===== config.mk =====
export PLATFORM = asap7
export DESIGN_NAME = dxi_filter_arbiter
export DESIGN_NICKNAME = d
export VERILOG_FILES = /design/src/rtl/dxi_filter_arbiter.sv
export SDC_FILE = /design/constraint.sdc
export NUM_CORES = 1
export LEC_CHECK = 0
export BUFFER_PORTS_ARGS = -buffer_cell BUFx2_ASAP7_75t_R
export CORE_MARGIN = 1
export CORE_UTILIZATION = 53
export CORNER = BC
export CTS_CLUSTER_DIAMETER = 20
export DETAILED_ROUTE_END_ITERATION = 10
export PLACE_DENSITY = 0.88
export SYNTH_ARGS = -nofsm -noshare
export SYNTH_HDL_FRONTEND = slang
export SYNTH_SLANG_ARGS = --single-unit

===== constraint.sdc =====
# times in ps, capacitances in fF
create_clock -name i_clk -period 490 [get_ports i_clk]
set_input_delay 24.5 -clock i_clk [delete_from_list [all_inputs] [get_ports i_clk]]
set_output_delay 24.5 -clock i_clk [all_outputs]
set_load 0.5 [all_outputs]

===== src/rtl/dxi_filter_arbiter.sv =====
// dxi_filter_arbiter: round-robin arbiter sharing one DXI filter between NUM_REQ requesters, one transaction in flight with timeout error response
module dxi_filter_arbiter #(
    parameter int NUM_REQ        = 4,
    parameter int TIMEOUT_CYCLES = 256,
    localparam int OW = $clog2(NUM_REQ),
    localparam int CW = $clog2(TIMEOUT_CYCLES)
) (
    input  logic                 i_clk,
    input  logic                 i_rstn,
    input  logic [NUM_REQ-1:0]   i_req_valid,
    input  logic [NUM_REQ*72-1:0] i_req_data,
    input  logic [NUM_REQ*2-1:0] i_req_cfg,
    output logic [NUM_REQ-1:0]   o_req_ready,
    output logic                 o_dxi_valid,
    output logic [71:0]          o_dxi_data,
    output logic [1:0]           o_config_select,
    input  logic                 i_dxi_ready,
    input  logic                 i_dxi_out_valid,
    input  logic [7:0]           i_master_data,
    output logic                 o_dxi_out_ready,
    output logic [NUM_REQ-1:0]   o_rsp_valid,
    output logic [7:0]           o_rsp_data,
    output logic                 o_rsp_err,
    input  logic [NUM_REQ-1:0]   i_rsp_ready,
    output logic                 o_busy,
    output logic [OW-1:0]        o_owner
);
    typedef enum logic [1:0] {IDLE, ISSUE, WAIT_RSP, DELIVER} state_t;
    state_t state;
    logic [OW-1:0] rr_ptr;
    logic [OW-1:0] gnt;
    logic gnt_ok;
    logic [CW-1:0] cnt;
    always_comb begin
        gnt_ok = 1'b0;
        gnt = '0;
        for (int i = NUM_REQ - 1; i >= 0; i--) begin
            if (i_req_valid[(int'(rr_ptr) + i) % NUM_REQ]) begin
                gnt_ok = 1'b1;
                gnt = OW'((int'(rr_ptr) + i) % NUM_REQ);
            end
        end
    end
    assign o_req_ready     = (state == IDLE && gnt_ok && i_rstn) ? NUM_REQ'(1) << gnt : '0;
    assign o_dxi_valid     = state == ISSUE;
    assign o_dxi_out_ready = state == WAIT_RSP;
    assign o_rsp_valid     = (state == DELIVER) ? NUM_REQ'(1) << o_owner : '0;
    assign o_busy          = state != IDLE;
    always_ff @(posedge i_clk) begin
        if (!i_rstn) begin
            state           <= IDLE;
            rr_ptr          <= '0;
            o_owner         <= '0;
            o_dxi_data      <= '0;
            o_config_select <= '0;
            o_rsp_data      <= '0;
            o_rsp_err       <= 1'b0;
            cnt             <= '0;
        end else begin
            case (state)
                IDLE: if (gnt_ok) begin
                    o_dxi_data      <= i_req_data[int'(gnt)*72 +: 72];
                    o_config_select <= i_req_cfg[int'(gnt)*2 +: 2];
                    o_owner         <= gnt;
                    state           <= ISSUE;
                end
                ISSUE: if (i_dxi_ready) begin
                    cnt   <= '0;
                    state <= WAIT_RSP;
                end
                WAIT_RSP: begin
                    cnt <= cnt + 1'b1;
                    if (i_dxi_out_valid) begin
                        o_rsp_data <= i_master_data;
                        o_rsp_err  <= 1'b0;
                        state      <= DELIVER;
                    end else if (cnt == CW'(TIMEOUT_CYCLES - 1)) begin
                        o_rsp_data <= '0;
                        o_rsp_err  <= 1'b1;
                        state      <= DELIVER;
                    end
                end
                DELIVER: if (i_rsp_ready[o_owner]) begin
                    rr_ptr <= (o_owner == OW'(NUM_REQ - 1)) ? '0 : o_owner + 1'b1;
                    state  <= IDLE;
                end
                default: state <= IDLE;
            endcase
        end
    end
endmodule


# Word-level counts from Yosys, hierarchy flattened
# Index checks and enable logic that the tools add are counted.
[classes]
addsub = 5
n_mul = 1
n_lt_le_gt_ge = 5
n_eq_ne = 9
shifts = 4
mux = 36
n_bitwise = 3
reduce_logical = 14
[ops]
columns = ["op", "count"]
rows = [
  ["$shiftx 288x10->72", 1],
  ["$mux 8", 3],
  ["$mux 2", 10],
  ["$pmux 8 s2", 1],
  ["$mux 1", 14],
  ["$lt 3x4->1 const B", 3],
  ["$bmux 1 s2", 5],
  ["$add 8x1->8 const B", 1],
  ["$eq 8x8->1 const B", 1],
  ["$mux 4", 2],
  ["$pmux 2 s4", 1],
  ["$reduce_and 2->1", 4],
  ["$shiftx 8x4->2", 1],
  ["$shl 1x2->4 const A", 2],
  ["$eq 2x2->1 const B", 3],
  ["$lt 2x3->1 const B", 2],
  ["$mul 2x4->6 const B", 1],
  ["$reduce_bool 2->1", 3],
  ["$reduce_or 2->1", 3],
  ["$add 2x1->2 const B", 2],
  ["$add 2x2->2 const B", 2],
  ["$ne 2x1->1 const B", 2],
  ["$reduce_and 4->1", 1],
  ["$and 1x1->1 const A", 3],
  ["5 further kinds", 6],
]
[totals]
regBits = 97
input_bits = 316
out_inout_bits = 96
wordCells = 85

# Logic depth before layout (Yosys ltp)
# Gate-level depths: netlist of run 1.
[logic_depth]
word_depth = 13
ltp_mapped = 8
depth_no_buf = 6

# Worst setup path before layout of run 1
# No wires, ideal clock.
[synth_timing]
kind = "reg2reg"
start = "reg rr_ptr[1]"
end = "reg o_dxi_data[17]"
setup_time_ps = 15.0
t_arrival_ps = 176.8
required_ps = 475.0
slack_ps = 298.2
stages_incl_launch_ff = 7
n_path_buf = 2
period_less_slack_ps = 191.8
cell_sequence = "DFFHQNx1 BUFx3 OA211x2 OAI22x1 BUFx2 OA21x2 OA21x2"
[synth_between]
elab_chain_cells = 10
elab_cells_between_ends = 25
classes_between = "3 x add/sub; 1 x mul; 1 x shift; 19 x mux; 1 x reduce/logical"
[synth_lines]
columns = ["item", "line_no", "text"]
rows = [
  ["start, declared", "30", "logic [OW-1:0] rr_ptr;"],
  ["start signal, assigned", "84", "rr_ptr <= (o_owner == OW'(NUM_REQ - 1)) ? '0 : o_owner + 1'b1;"],
  ["$add 2x2->2", "38, 40", ""],
  ["$bmux 1 s2", "38", "if (i_req_valid[(int'(rr_ptr) + i) % NUM_REQ]) begin"],
  ["$mux 1 (implied by the code) (2 in a row)", "38", ""],
  ["$mux 2 (4 in a row)", "38", ""],
  ["$mul 2x4->6", "62", "o_dxi_data <= i_req_data[int'(gnt)*72 +: 72];"],
  ["$shiftx 288x10->72", "62", ""],
  ["end signal, assigned", "62", ""],
  ["end, declared", "15", "output logic [71:0] o_dxi_data,"],
]
# Parallel ways exist; a longest one is shown, timed or not. The select of a mux whose other input is x is not followed.
# A chain may end at the register's enable or synchronous reset.

# Worst setup path in the final report of run 1
[layout_timing]
start = "reg state[1]"
end = "out o_req_ready[0]"
[layout_between]
elab_chain_cells = 4
[layout_lines]
columns = ["item", "line_no", "text"]
rows = [
  ["start, declared", "29", "state_t state;"],
  ["start signal, assigned", "51", "state <= IDLE;"],
  ["start signal, assigned", "65", "state <= ISSUE;"],
  ["start signal, assigned", "69", "state <= WAIT_RSP;"],
  ["$logic_not 2->1", "44", "assign o_req_ready = (state == IDLE && gnt_ok && i_rstn) ? NUM_REQ'(1) << gnt : '0;"],
  ["$logic_and 1x1->1 (2 in a row)", "44", ""],
  ["$mux 4", "44", ""],
  ["end, declared", "13", "output logic [NUM_REQ-1:0] o_req_ready,"],
]
# Every way passes these cells.

==> impl_metrics.json, run 1 <==
{
  "postPlaceCellArea_sq_um": 137,
  "rsz0062_at_grt": "no",
  "synth_nets": 1184,
  "yosysTopAreaCell": "DFFHQNx1",
  "relSlewSlack": -0.0824,
  "row_count": 53,
  "track_usage": 0.150,
  "worstHoldPathType": "input pin to register",
  "nets": 1532,
  "drt_iter0_drc": 422,
  "ant_nets": 0,
  "n_fill_cell": 1066,
  "violations": "slew limit",
  "place_ws_ps": 175,
  "power.total_mw": 1.10,
  "clk_latency_ps": 49,
  "io_pins": 412,
  "power.density_mw_per_mm2": 7830,
  "fp.dieArea_sq_um": 277,
  "worstMarginPinSlew_ps": 346,
  "die_w_um": 16.6,
  "period_minus_slack_ps": 335,
  "tns_ps": 0,
  "hold_viol_final": 0,
  "ys_types": 31,
  "synth_area_sq_um": 113,
  "yosysSeqAreaShare": 0.249,
  "vdd_ir_drop_max_mv": 2.24,
  "synth_area_leaders": "DFFHQNx1 25%, OA21x2 21%, OA31x2 14%",
  "cp_num_buf_inv": 1,
  "fin_worst_skew_ps": 3.04,
  "multiInputGateArea_sq_um": 70.0,
  "cts_resized": 0,
  "cap_violations": 0,
  "synth_top_area_share": 0.249,
  "start_kind": "register",
  "drcViolationCount": 0,
  "cp.arrival_ps": 311,
  "wl_per_cell_um": 2.74,
  "avgSynthCellArea_sq_um": 0.131,
  "slowest_delay_ps": 113,
  "cts_tree": "done",
  "fin_ws_ps": 155,
  "diodes": 0,
  "die_y_um": 16.6,
  "hold_ws_ps": 2.08,
  "cts.sinks": 97,
  "postSynthCellCount": 868,
  "dp_hpwl_um": 2580,
  "cp_max_fo": 81,
  "crit_family": "simple AND/OR/NAND/NOR gates",
  "clkTransAtPathRegs_ps": 21,
  "synth-seq-cells": 97,
  "final_core_util": 0.675,
  "start_util": 0.544,
  "wirelength_um": 3630,
  "io_buffers": 411,
  "reg2reg_slack_ps": 171,
  "grt_max_degree": 85,
  "yosysWarnings": 1,
  "slowest_stage": "AND3x2",
  "syn_to_final_growth_pct": 24.2,
  "dp_cells": 1289,
  "mostFrequentLayoutCell": "BUFx2",
  "leakage_nw": 80.0,
  "grt_pass1_wl_um": 5280,
  "htreeDepth": 3,
  "routed_via_density": 8.31,
  "stdcell_count": 1326,
  "vias": 11000,
  "cp.required_ps": 466,
  "routabilityCongestion": 0.597,
  "core-area_sq_um": 209,
  "seq_area_sq_um": 28.3,
  "cts_root_buf": "BUFx4",
  "setup_violations": 0,
  "critPathKind": "register to output pin",
  "final_cell_mix": "434 x BUFx2, 237 x OA21x2, 102 x INVx1",
  "drive_gt1_frac": 0.718,
  "cts_buffers": 9,
  "grt-ovfl-total": 0,
  "grt_pass1_vias": 9819,
  "drv_slew": 40,
  "crit_chain": "AND3x2, AND3x1, BUFx2",
  "first_pass_iters": 5,
  "achievable-frequency_mhz": 2980,
  "worst_setup_path_end_kind": "output pin",
  "cts_buffer_depth": 2,
  "status": "complete, but fails checks",
  "period_share": 0.685,
  "finalInstanceArea_sq_um": 141
}
[worst register-to-register path: cells and delay by family (launching register included)]
family                 cells  stage delay [ps]
buffers and inverters      1               28
AOI/OAI and AO/OA          4              224
DFF                        1               66
[synthesized netlist by cell type]
cell and instances:
AO32x1 9, OR4x1 3, AOI221x1 1, OA211x2 88, OR3x1 7, OA21x2 237
BUFx4f 7, NAND3x1 1, AO221x1 74, OR2x2 3, BUFx6f 11, AO21x1 11
INVx2 4, OAI21x1 4, BUFx2 61, AOI21x1 4, BUFx12f 7, AND4x1 3
XOR2x2 1, BUFx3 21, AND2x2 5, OAI22x1 1, AO221x2 1, AND3x1 13
DFFHQNx1 97, OA22x2 1, OA31x2 74, NOR2x1 4, AO22x1 1, INVx1 102
NAND2x1 12
[state kept, by name (all words and copies together), names as in the netlist]
register and flops:
o_config_select 2, o_rsp_data 8, rr_ptr 2, state 2
o_rsp_err 1, o_dxi_data 72, o_owner 2, cnt 8
[cell type report]
class / instances / area share
clock buffer: 13 / 0.0141
clock inverter: 2 / 0.00124
inverter: 106 / 0.0333
multi-input combinational: 558 / 0.497
sequential: 97 / 0.201
tap: 106 / 0.0219
timing repair buffer: 444 / 0.232
[power by group]
group	switching, mW	leakage, nW	total [mW]	internal (mW)
Clock	0.109	1.86	0.217	0.108
Combinational	0.205	62.5	0.499	0.294
Sequential	0.0184	15.6	0.387	0.369
[per-layer routing]
layer | GRT usage | vias to the layer above | routed length (um)
M5 | 0.0843 | 0 | 343
M7 | 0 | - | 0
M1 | - | 3963 | -
M4 | 0.0580 | 299 | 571
M6 | 0 | 0 | 0
M3 | 0.282 | 1176 | 1630
M2 | 0.312 | 5585 | 1090
[kinds of logic after synthesis]
| kind of cell | Yosys count | synth area share |
|---|---|---|
| compound gates | 506 | 0.574 |
| xor+xnor | 1 | 0.00141 |
| buf+inv | 213 | 0.134 |
| flops | 97 | 0.249 |
| simple gates | 51 | 0.0407 |
[worst paths after layout]
kind                            cells after the start                          end                       start
worst max-delay path                                3               o_req_ready[0]       state[1]$_SDFFE_PN0P_
worst min-delay path                                3       o_rsp_err$_SDFFE_PN0P_             i_dxi_out_valid
worst max register to register                      5  o_dxi_data[60]$_SDFFE_PN0P_      rr_ptr[1]$_SDFFE_PN0P_
worst min register to register                      2   o_rsp_data[3]$_SDFFE_PN0P_  o_rsp_data[3]$_SDFFE_PN0P_
[what timing repair did]
item,4_1_cts,5_1_grt
setup buffers,0,0
hold buffers,16,6
hold endpoints to repair,8,6
(Power assumes the default switching activity.)
==> run 2, diff against run 1 <==
Settings changed: CORE_UTILIZATION 53 to 50, PLACE_DENSITY 0.88 to 0.84.
Clock period 490 ps to 340 ps, I/O delays scaled along.
==> run 2 against run 1 <==
  * Non-clock buffer count is 164 higher
  * Largest cell class unchanged
  * Sequential share of layout area is 1.7 points lower
  * Sequential cell count unchanged
  * Clock-buffer cell count down 2
  * Die area is 5.3% higher
  * Register-to-register slack got worse by 120 ps
  * Highest routed layer is now M7
  * Critical endpoint is now o_req_ready[3]
  * Power up 52%
  * Final cell count rose by 13%
  * Design area increased by 9.3%
  * The run now ends clean
==> impl_metrics.json, run 2 (synthesis gave the netlist of run 1 again) <==
{
  "wl_per_cell_um": 2.57,
  "drcViolationCount": 0,
  "htreeDepth": 3,
  "wirelength_um": 3850,
  "core-area_sq_um": 223,
  "cts_buffers": 9,
  "worst_setup_path_end_kind": "output pin",
  "final_cell_mix": "584 x BUFx2, 237 x OA21x2, 102 x INVx1",
  "worstHoldPathType": "input pin to register",
  "cts.sinks": 97,
  "cp-startpoint": "rr_ptr[1]$_SDFFE_PN0P_",
  "relSlewSlack": 0.397,
  "place_ws_ps": 77.5,
  "top_register": "o_dxi_data",
  "leakage_nw": 88.4,
  "die_w_um": 17.1,
  "tns_ps": 0,
  "n_fill_cell": 1066,
  "grt_pass1_wl_um": 5590,
  "cap_violations": 0,
  "cts_root_buf": "BUFx4",
  "finalInstanceArea_sq_um": 154,
  "cp.arrival_ps": 293,
  "routabilityCongestion": 0.586,
  "rsz0062_at_grt": "no",
  "syn_to_final_growth_pct": 35.7,
  "fp.dieArea_sq_um": 291,
  "fin_worst_skew_ps": 4.97,
  "largest_reg_flops": 72,
  "start_kind": "register",
  "mostFrequentLayoutCell": "BUFx2",
  "top_regs": "o_dxi_data: 72 flops, cnt: 8 flops, o_rsp_data: 8 flops",
  "grt_pass1_vias": 10900,
  "diodes": 0,
  "start_util": 0.509,
  "power.density_mw_per_mm2": 10900,
  "vdd_ir_drop_max_mv": 4.27,
  "achievable-frequency_mhz": 3230,
  "routed_via_density": 7.91,
  "critPathKind": "register to output pin",
  "first_pass_iters": 4,
  "die_y_um": 17.1,
  "reg2reg_slack_ps": 56,
  "io_buffers": 411,
  "cp_max_fo": 55,
  "vias": 11800,
  "drt_iter0_drc": 337,
  "dp_cells": 1306,
  "reg2regPathDepth": 6,
  "fin_ws_ps": 30.3,
  "clkTransAtPathRegs_ps": 27,
  "cts_buffer_depth": 2,
  "cts_tree": "done",
  "setup_violations": 0,
  "worstMarginPinSlew_ps": 193,
  "period_share": 0.911,
  "crit_path_end": "o_req_ready[3]",
  "period_minus_slack_ps": 310,
  "grt-ovfl-total": 0,
  "hold_viol_final": 0,
  "clk_latency_ps": 52,
  "timing.rr.start": "rr_ptr[1]$_SDFFE_PN0P_",
  "io_pins": 412,
  "row_count": 55,
  "track_usage": 0.153,
  "ant_nets": 0,
  "timing.rr.end": "o_dxi_data[8]$_SDFFE_PN0P_",
  "drive_gt1_frac": 0.752,
  "cp.required_ps": 323,
  "drv_slew": 0,
  "status": "finished clean",
  "grt_max_degree": 76,
  "dp_hpwl_um": 2600,
  "nets": 1696,
  "postPlaceCellArea_sq_um": 139,
  "stdcell_count": 1495
}
## run 2: cell count changes in the layout (fill, tap and decap cells not counted)
cell,before,now
CKINVDCx8,0,1
BUFx3,8,17
INVx3,1,0
CKINVDCx5p33,0,2
INVx5,1,2
BUFx4f,1,0
BUFx12,0,1
BUFx2,434,584
BUFx6f,3,7
BUFx24,2,1
## run 2: through the flow
stage,util,hold slack [ps],power [mW]
floorplan,-,23.0,1.10
global placement,0.622,34.6,1.27
detailed placement,0.622,34.7,1.27
CTS,0.691,0.272,1.67
global route,0.691,0.410,1.72
finish,0.691,3.14,1.68
## run 2: worst min path at each step
stage,from,end,slack (ps),cells after the start
after floorplan,i_master_data[0],o_rsp_data[0]$_SDFFE_PN0P_,23,1
after global placement,i_master_data[2],o_rsp_data[2]$_SDFFE_PN0P_,35,2
after detailed placement,i_master_data[3],o_rsp_data[3]$_SDFFE_PN0P_,35,2
after CTS,i_master_data[4],o_rsp_data[4]$_SDFFE_PN0P_,0.3,4
after global routing,i_master_data[4],o_rsp_data[4]$_SDFFE_PN0P_,0.4,4
final,i_master_data[4],o_rsp_data[4]$_SDFFE_PN0P_,3,4
## run 2: routing by layer
layer / track usage / up-vias / wire length, um
M1: - / 4292 / -
M2: 0.311 / 5912 / 1080
M3: 0.303 / 1291 / 1740
M4: 0.0582 / 312 / 649
M5: 0.0756 / 8 / 374
M6: 0 / 8 / 0
M7: 0.00139 / - / 4
## run 2: what timing repair did
action	in CTS	in global routing
endpoints found under the hold margin	85	1
hold buffers	172	1
setup buffers	0	0
gates resized for setup	0	0
## run 2: layout make-up
type | instances | area [sq um] | share of cell area
clock buffer | 11 | 1.59 | 0.0103
timing repair buffer | 608 | 45.1 | 0.293
inverter | 106 | 4.69 | 0.0305
sequential | 97 | 28.3 | 0.184
multi-input combinational | 558 | 70.0 | 0.454
tap | 110 | 3.21 | 0.0208
clock inverter | 5 | 1.17 | 0.00757
## run 2: report_power, final
part,total [mW],internal (mW),switching [mW],leakage (nW)
Sequential,0.558,0.532,0.0264,15.6
Clock,0.315,0.138,0.177,1.86
Combinational,0.809,0.486,0.323,70.9
## run 2: critical path: stages (launching register included)
cell	delay (ps)
DFFHQNx1	66
INVx1	27
AO21x1	20
OA211x2	73
AND3x1	31
BUFx2	14
==> run 3, diff against run 2 <==
Settings changed: BUFFER_PORTS_ARGS -buffer_cell BUFx2_ASAP7_75t_R to -buffer_cell BUFx4_ASAP7_75t_R.
==> run 3 against run 2 <==
  * Clock skew decreased by 1.8 ps
  * Critical path depth decreased by 1
  * Clock power fell by 7.9%
  * Global-route usage is 0.47 points higher
  * Die area stayed put
  * Sequential cell count stayed put
  * Via count decreased by 2.2%
  * First-iteration DRC count increased by 4.2%
  * Clock-buffer cell count rose by 1
  * Register-to-register slack better by 4 ps
  * Final cell count decreased by 4.4%
==> impl_metrics.json, run 3 (synthesis gave the netlist of run 1 again) <==
{
  "status": "finished clean",
  "worstHoldStart": "i_req_data[43]",
  "final_core_util": 0.720,
  "cp.arrival_ps": 276,
  "dp_hpwl_um": 2750,
  "leakage_nw": 98.0,
  "swShare": 0.299,
  "grt_max_degree": 103,
  "grt_pass1_vias": 10300,
  "cts_root_buf": "BUFx4",
  "critPathKind": "register to output pin",
  "crit_family": "simple AND/OR/NAND/NOR gates",
  "cp_num_buf_inv": 2,
  "ant_nets": 0,
  "worstHoldPathType": "input pin to register",
  "worstMarginPinSlew_ps": 211,
  "postCtsSetupBuffers": 0,
  "multiInputGateArea_sq_um": 70.0,
  "p_int_mw": 1.18,
  "period_minus_slack_ps": 293,
  "cts_buffers": 9,
  "die_w_um": 17.1,
  "relSlewSlack": 0.342,
  "seq_area_sq_um": 28.3,
  "grt_pass1_wl_um": 5700,
  "cts_tree": "done",
  "vias": 11600,
  "reg2reg_slack_ps": 60,
  "wirelength_um": 3990,
  "htreeDepth": 3,
  "routabilityCongestion": 0.577,
  "track_usage": 0.157,
  "cts.sinks": 97,
  "timing.rr.start": "rr_ptr[1]$_SDFFE_PN0P_",
  "period_share": 0.862,
  "place_ws_ps": 70.4,
  "fp.dieArea_sq_um": 291,
  "top_regs": "o_dxi_data: 72 flops, cnt: 8 flops, o_rsp_data: 8 flops",
  "first_pass_iters": 4,
  "row_count": 55,
  "io_buffers": 411,
  "vdd_ir_drop_max_mv": 3.58,
  "wl_m4_um": 647,
  "setup_violations": 0,
  "cap_violations": 0,
  "cp.required_ps": 323,
  "fin_worst_skew_ps": 3.19,
  "dr_wl_m3_um": 1790,
  "hold_ws_ps": 2.20,
  "die_y_um": 17.1,
  "drcViolationCount": 0,
  "core-area_sq_um": 223,
  "timing.rr.end": "o_dxi_data[49]$_SDFFE_PN0P_",
  "clkTransAtPathRegs_ps": 24,
  "start_kind": "register",
  "routed_via_density": 8.09,
  "reg2regPathDepth": 6,
  "hold_viol_final": 0,
  "whs_endpoint": "o_dxi_data[43]$_SDFFE_PN0P_",
  "drt_iter0_drc": 351,
  "power.total_mw": 1.69,
  "slowest_delay_ps": 70,
  "syn_to_final_growth_pct": 41.5,
  "n_fill_cell": 1079,
  "hold_path_depth": 3,
  "tns_ps": 0,
  "cp_max_fo": 35,
  "share_seq_of_total_power": 0.331,
  "wl_m2_um": 1200,
  "mostFrequentLayoutCell": "BUFx4",
  "cts_buffer_depth": 2,
  "p_comb_frac": 0.497,
  "slowest_stage": "AND3x2",
  "achievable-frequency_mhz": 3410,
  "clk_latency_ps": 50,
  "power.share.clock": 0.172,
  "worst_setup_path_end_kind": "output pin",
  "drive_gt1_frac": 0.739,
  "wl_per_cell_um": 2.79,
  "rsz0062_at_grt": "no",
  "final_cell_mix": "420 x BUFx4, 237 x OA21x2, 111 x BUFx2",
  "grt-ovfl-total": 0,
  "power.density_mw_per_mm2": 10500,
  "cp-startpoint": "state[1]$_SDFFE_PN0P_",
  "start_util": 0.509,
  "largest_reg_flops": 72,
  "diodes": 0,
  "fin_ws_ps": 47.0,
  "switchingPower_mw": 0.505,
  "crit_chain": "AND3x2, BUFx6f, AND3x1, BUFx4",
  "drv_slew": 0,
  "io_pins": 412,
  "top_register": "o_dxi_data",
  "nets": 1630
}
## run 3: worst min-delay path, stage by stage
cell and delay (ps):
BUFx4 15, AO221x1 18, OA21x2 16
## run 3: what timing repair did
action / in CTS / in global routing
endpoints found under the hold margin: 57 / 32
resized for setup: 0 / 0
hold buffers: 77 / 32
## run 3: final cells by class
cell class,instances,area share
repair buffers,542,0.326
inverters,106,0.0292
well taps,110,0.0200
clock buffers,12,0.00935
flip-flops and latches,97,0.176
clock inverters,4,0.00372
multi-input cells,558,0.436
## run 3: metrics by stage
stage          std cells  area [sq um]
2_1_floorplan        868           113
3_3_place_gp        1304           151
3_5_place_dp        1304           151
4_1_cts             1397           158
5_1_grt             1429           161
6_report            1429           161
## run 3: power groups by stage
stage,clock [mW],sequential (mW),combinational [mW]
2_1_floorplan,0,0.567,0.532
3_3_place_gp,0,0.575,0.786
3_5_place_dp,0,0.576,0.788
4_1_cts,0.290,0.558,0.821
5_1_grt,0.300,0.561,0.864
6_report,0.290,0.558,0.840
## run 3: worst max-delay path by stage
stage,cells past startpoint,endpoint,slack (ps)
final,4,o_req_ready[0],47
after global routing,4,o_req_ready[0],35
after CTS,4,o_req_ready[0],46
after detailed placement,6,o_dxi_data[55]$_SDFFE_PN0P_,70
after global placement,6,o_dxi_data[67]$_SDFFE_PN0P_,74
after floorplan,6,o_dxi_data[17]$_SDFFE_PN0P_,148
## run 3: routing by layer
metal | GRT usage | vias to the layer above
M5 | 0.0756 | 4
M1 | - | 4160
M7 | 0 | -
M2 | 0.338 | 5949
M3 | 0.300 | 1138
M4 | 0.0603 | 304
M6 | 0 | 4
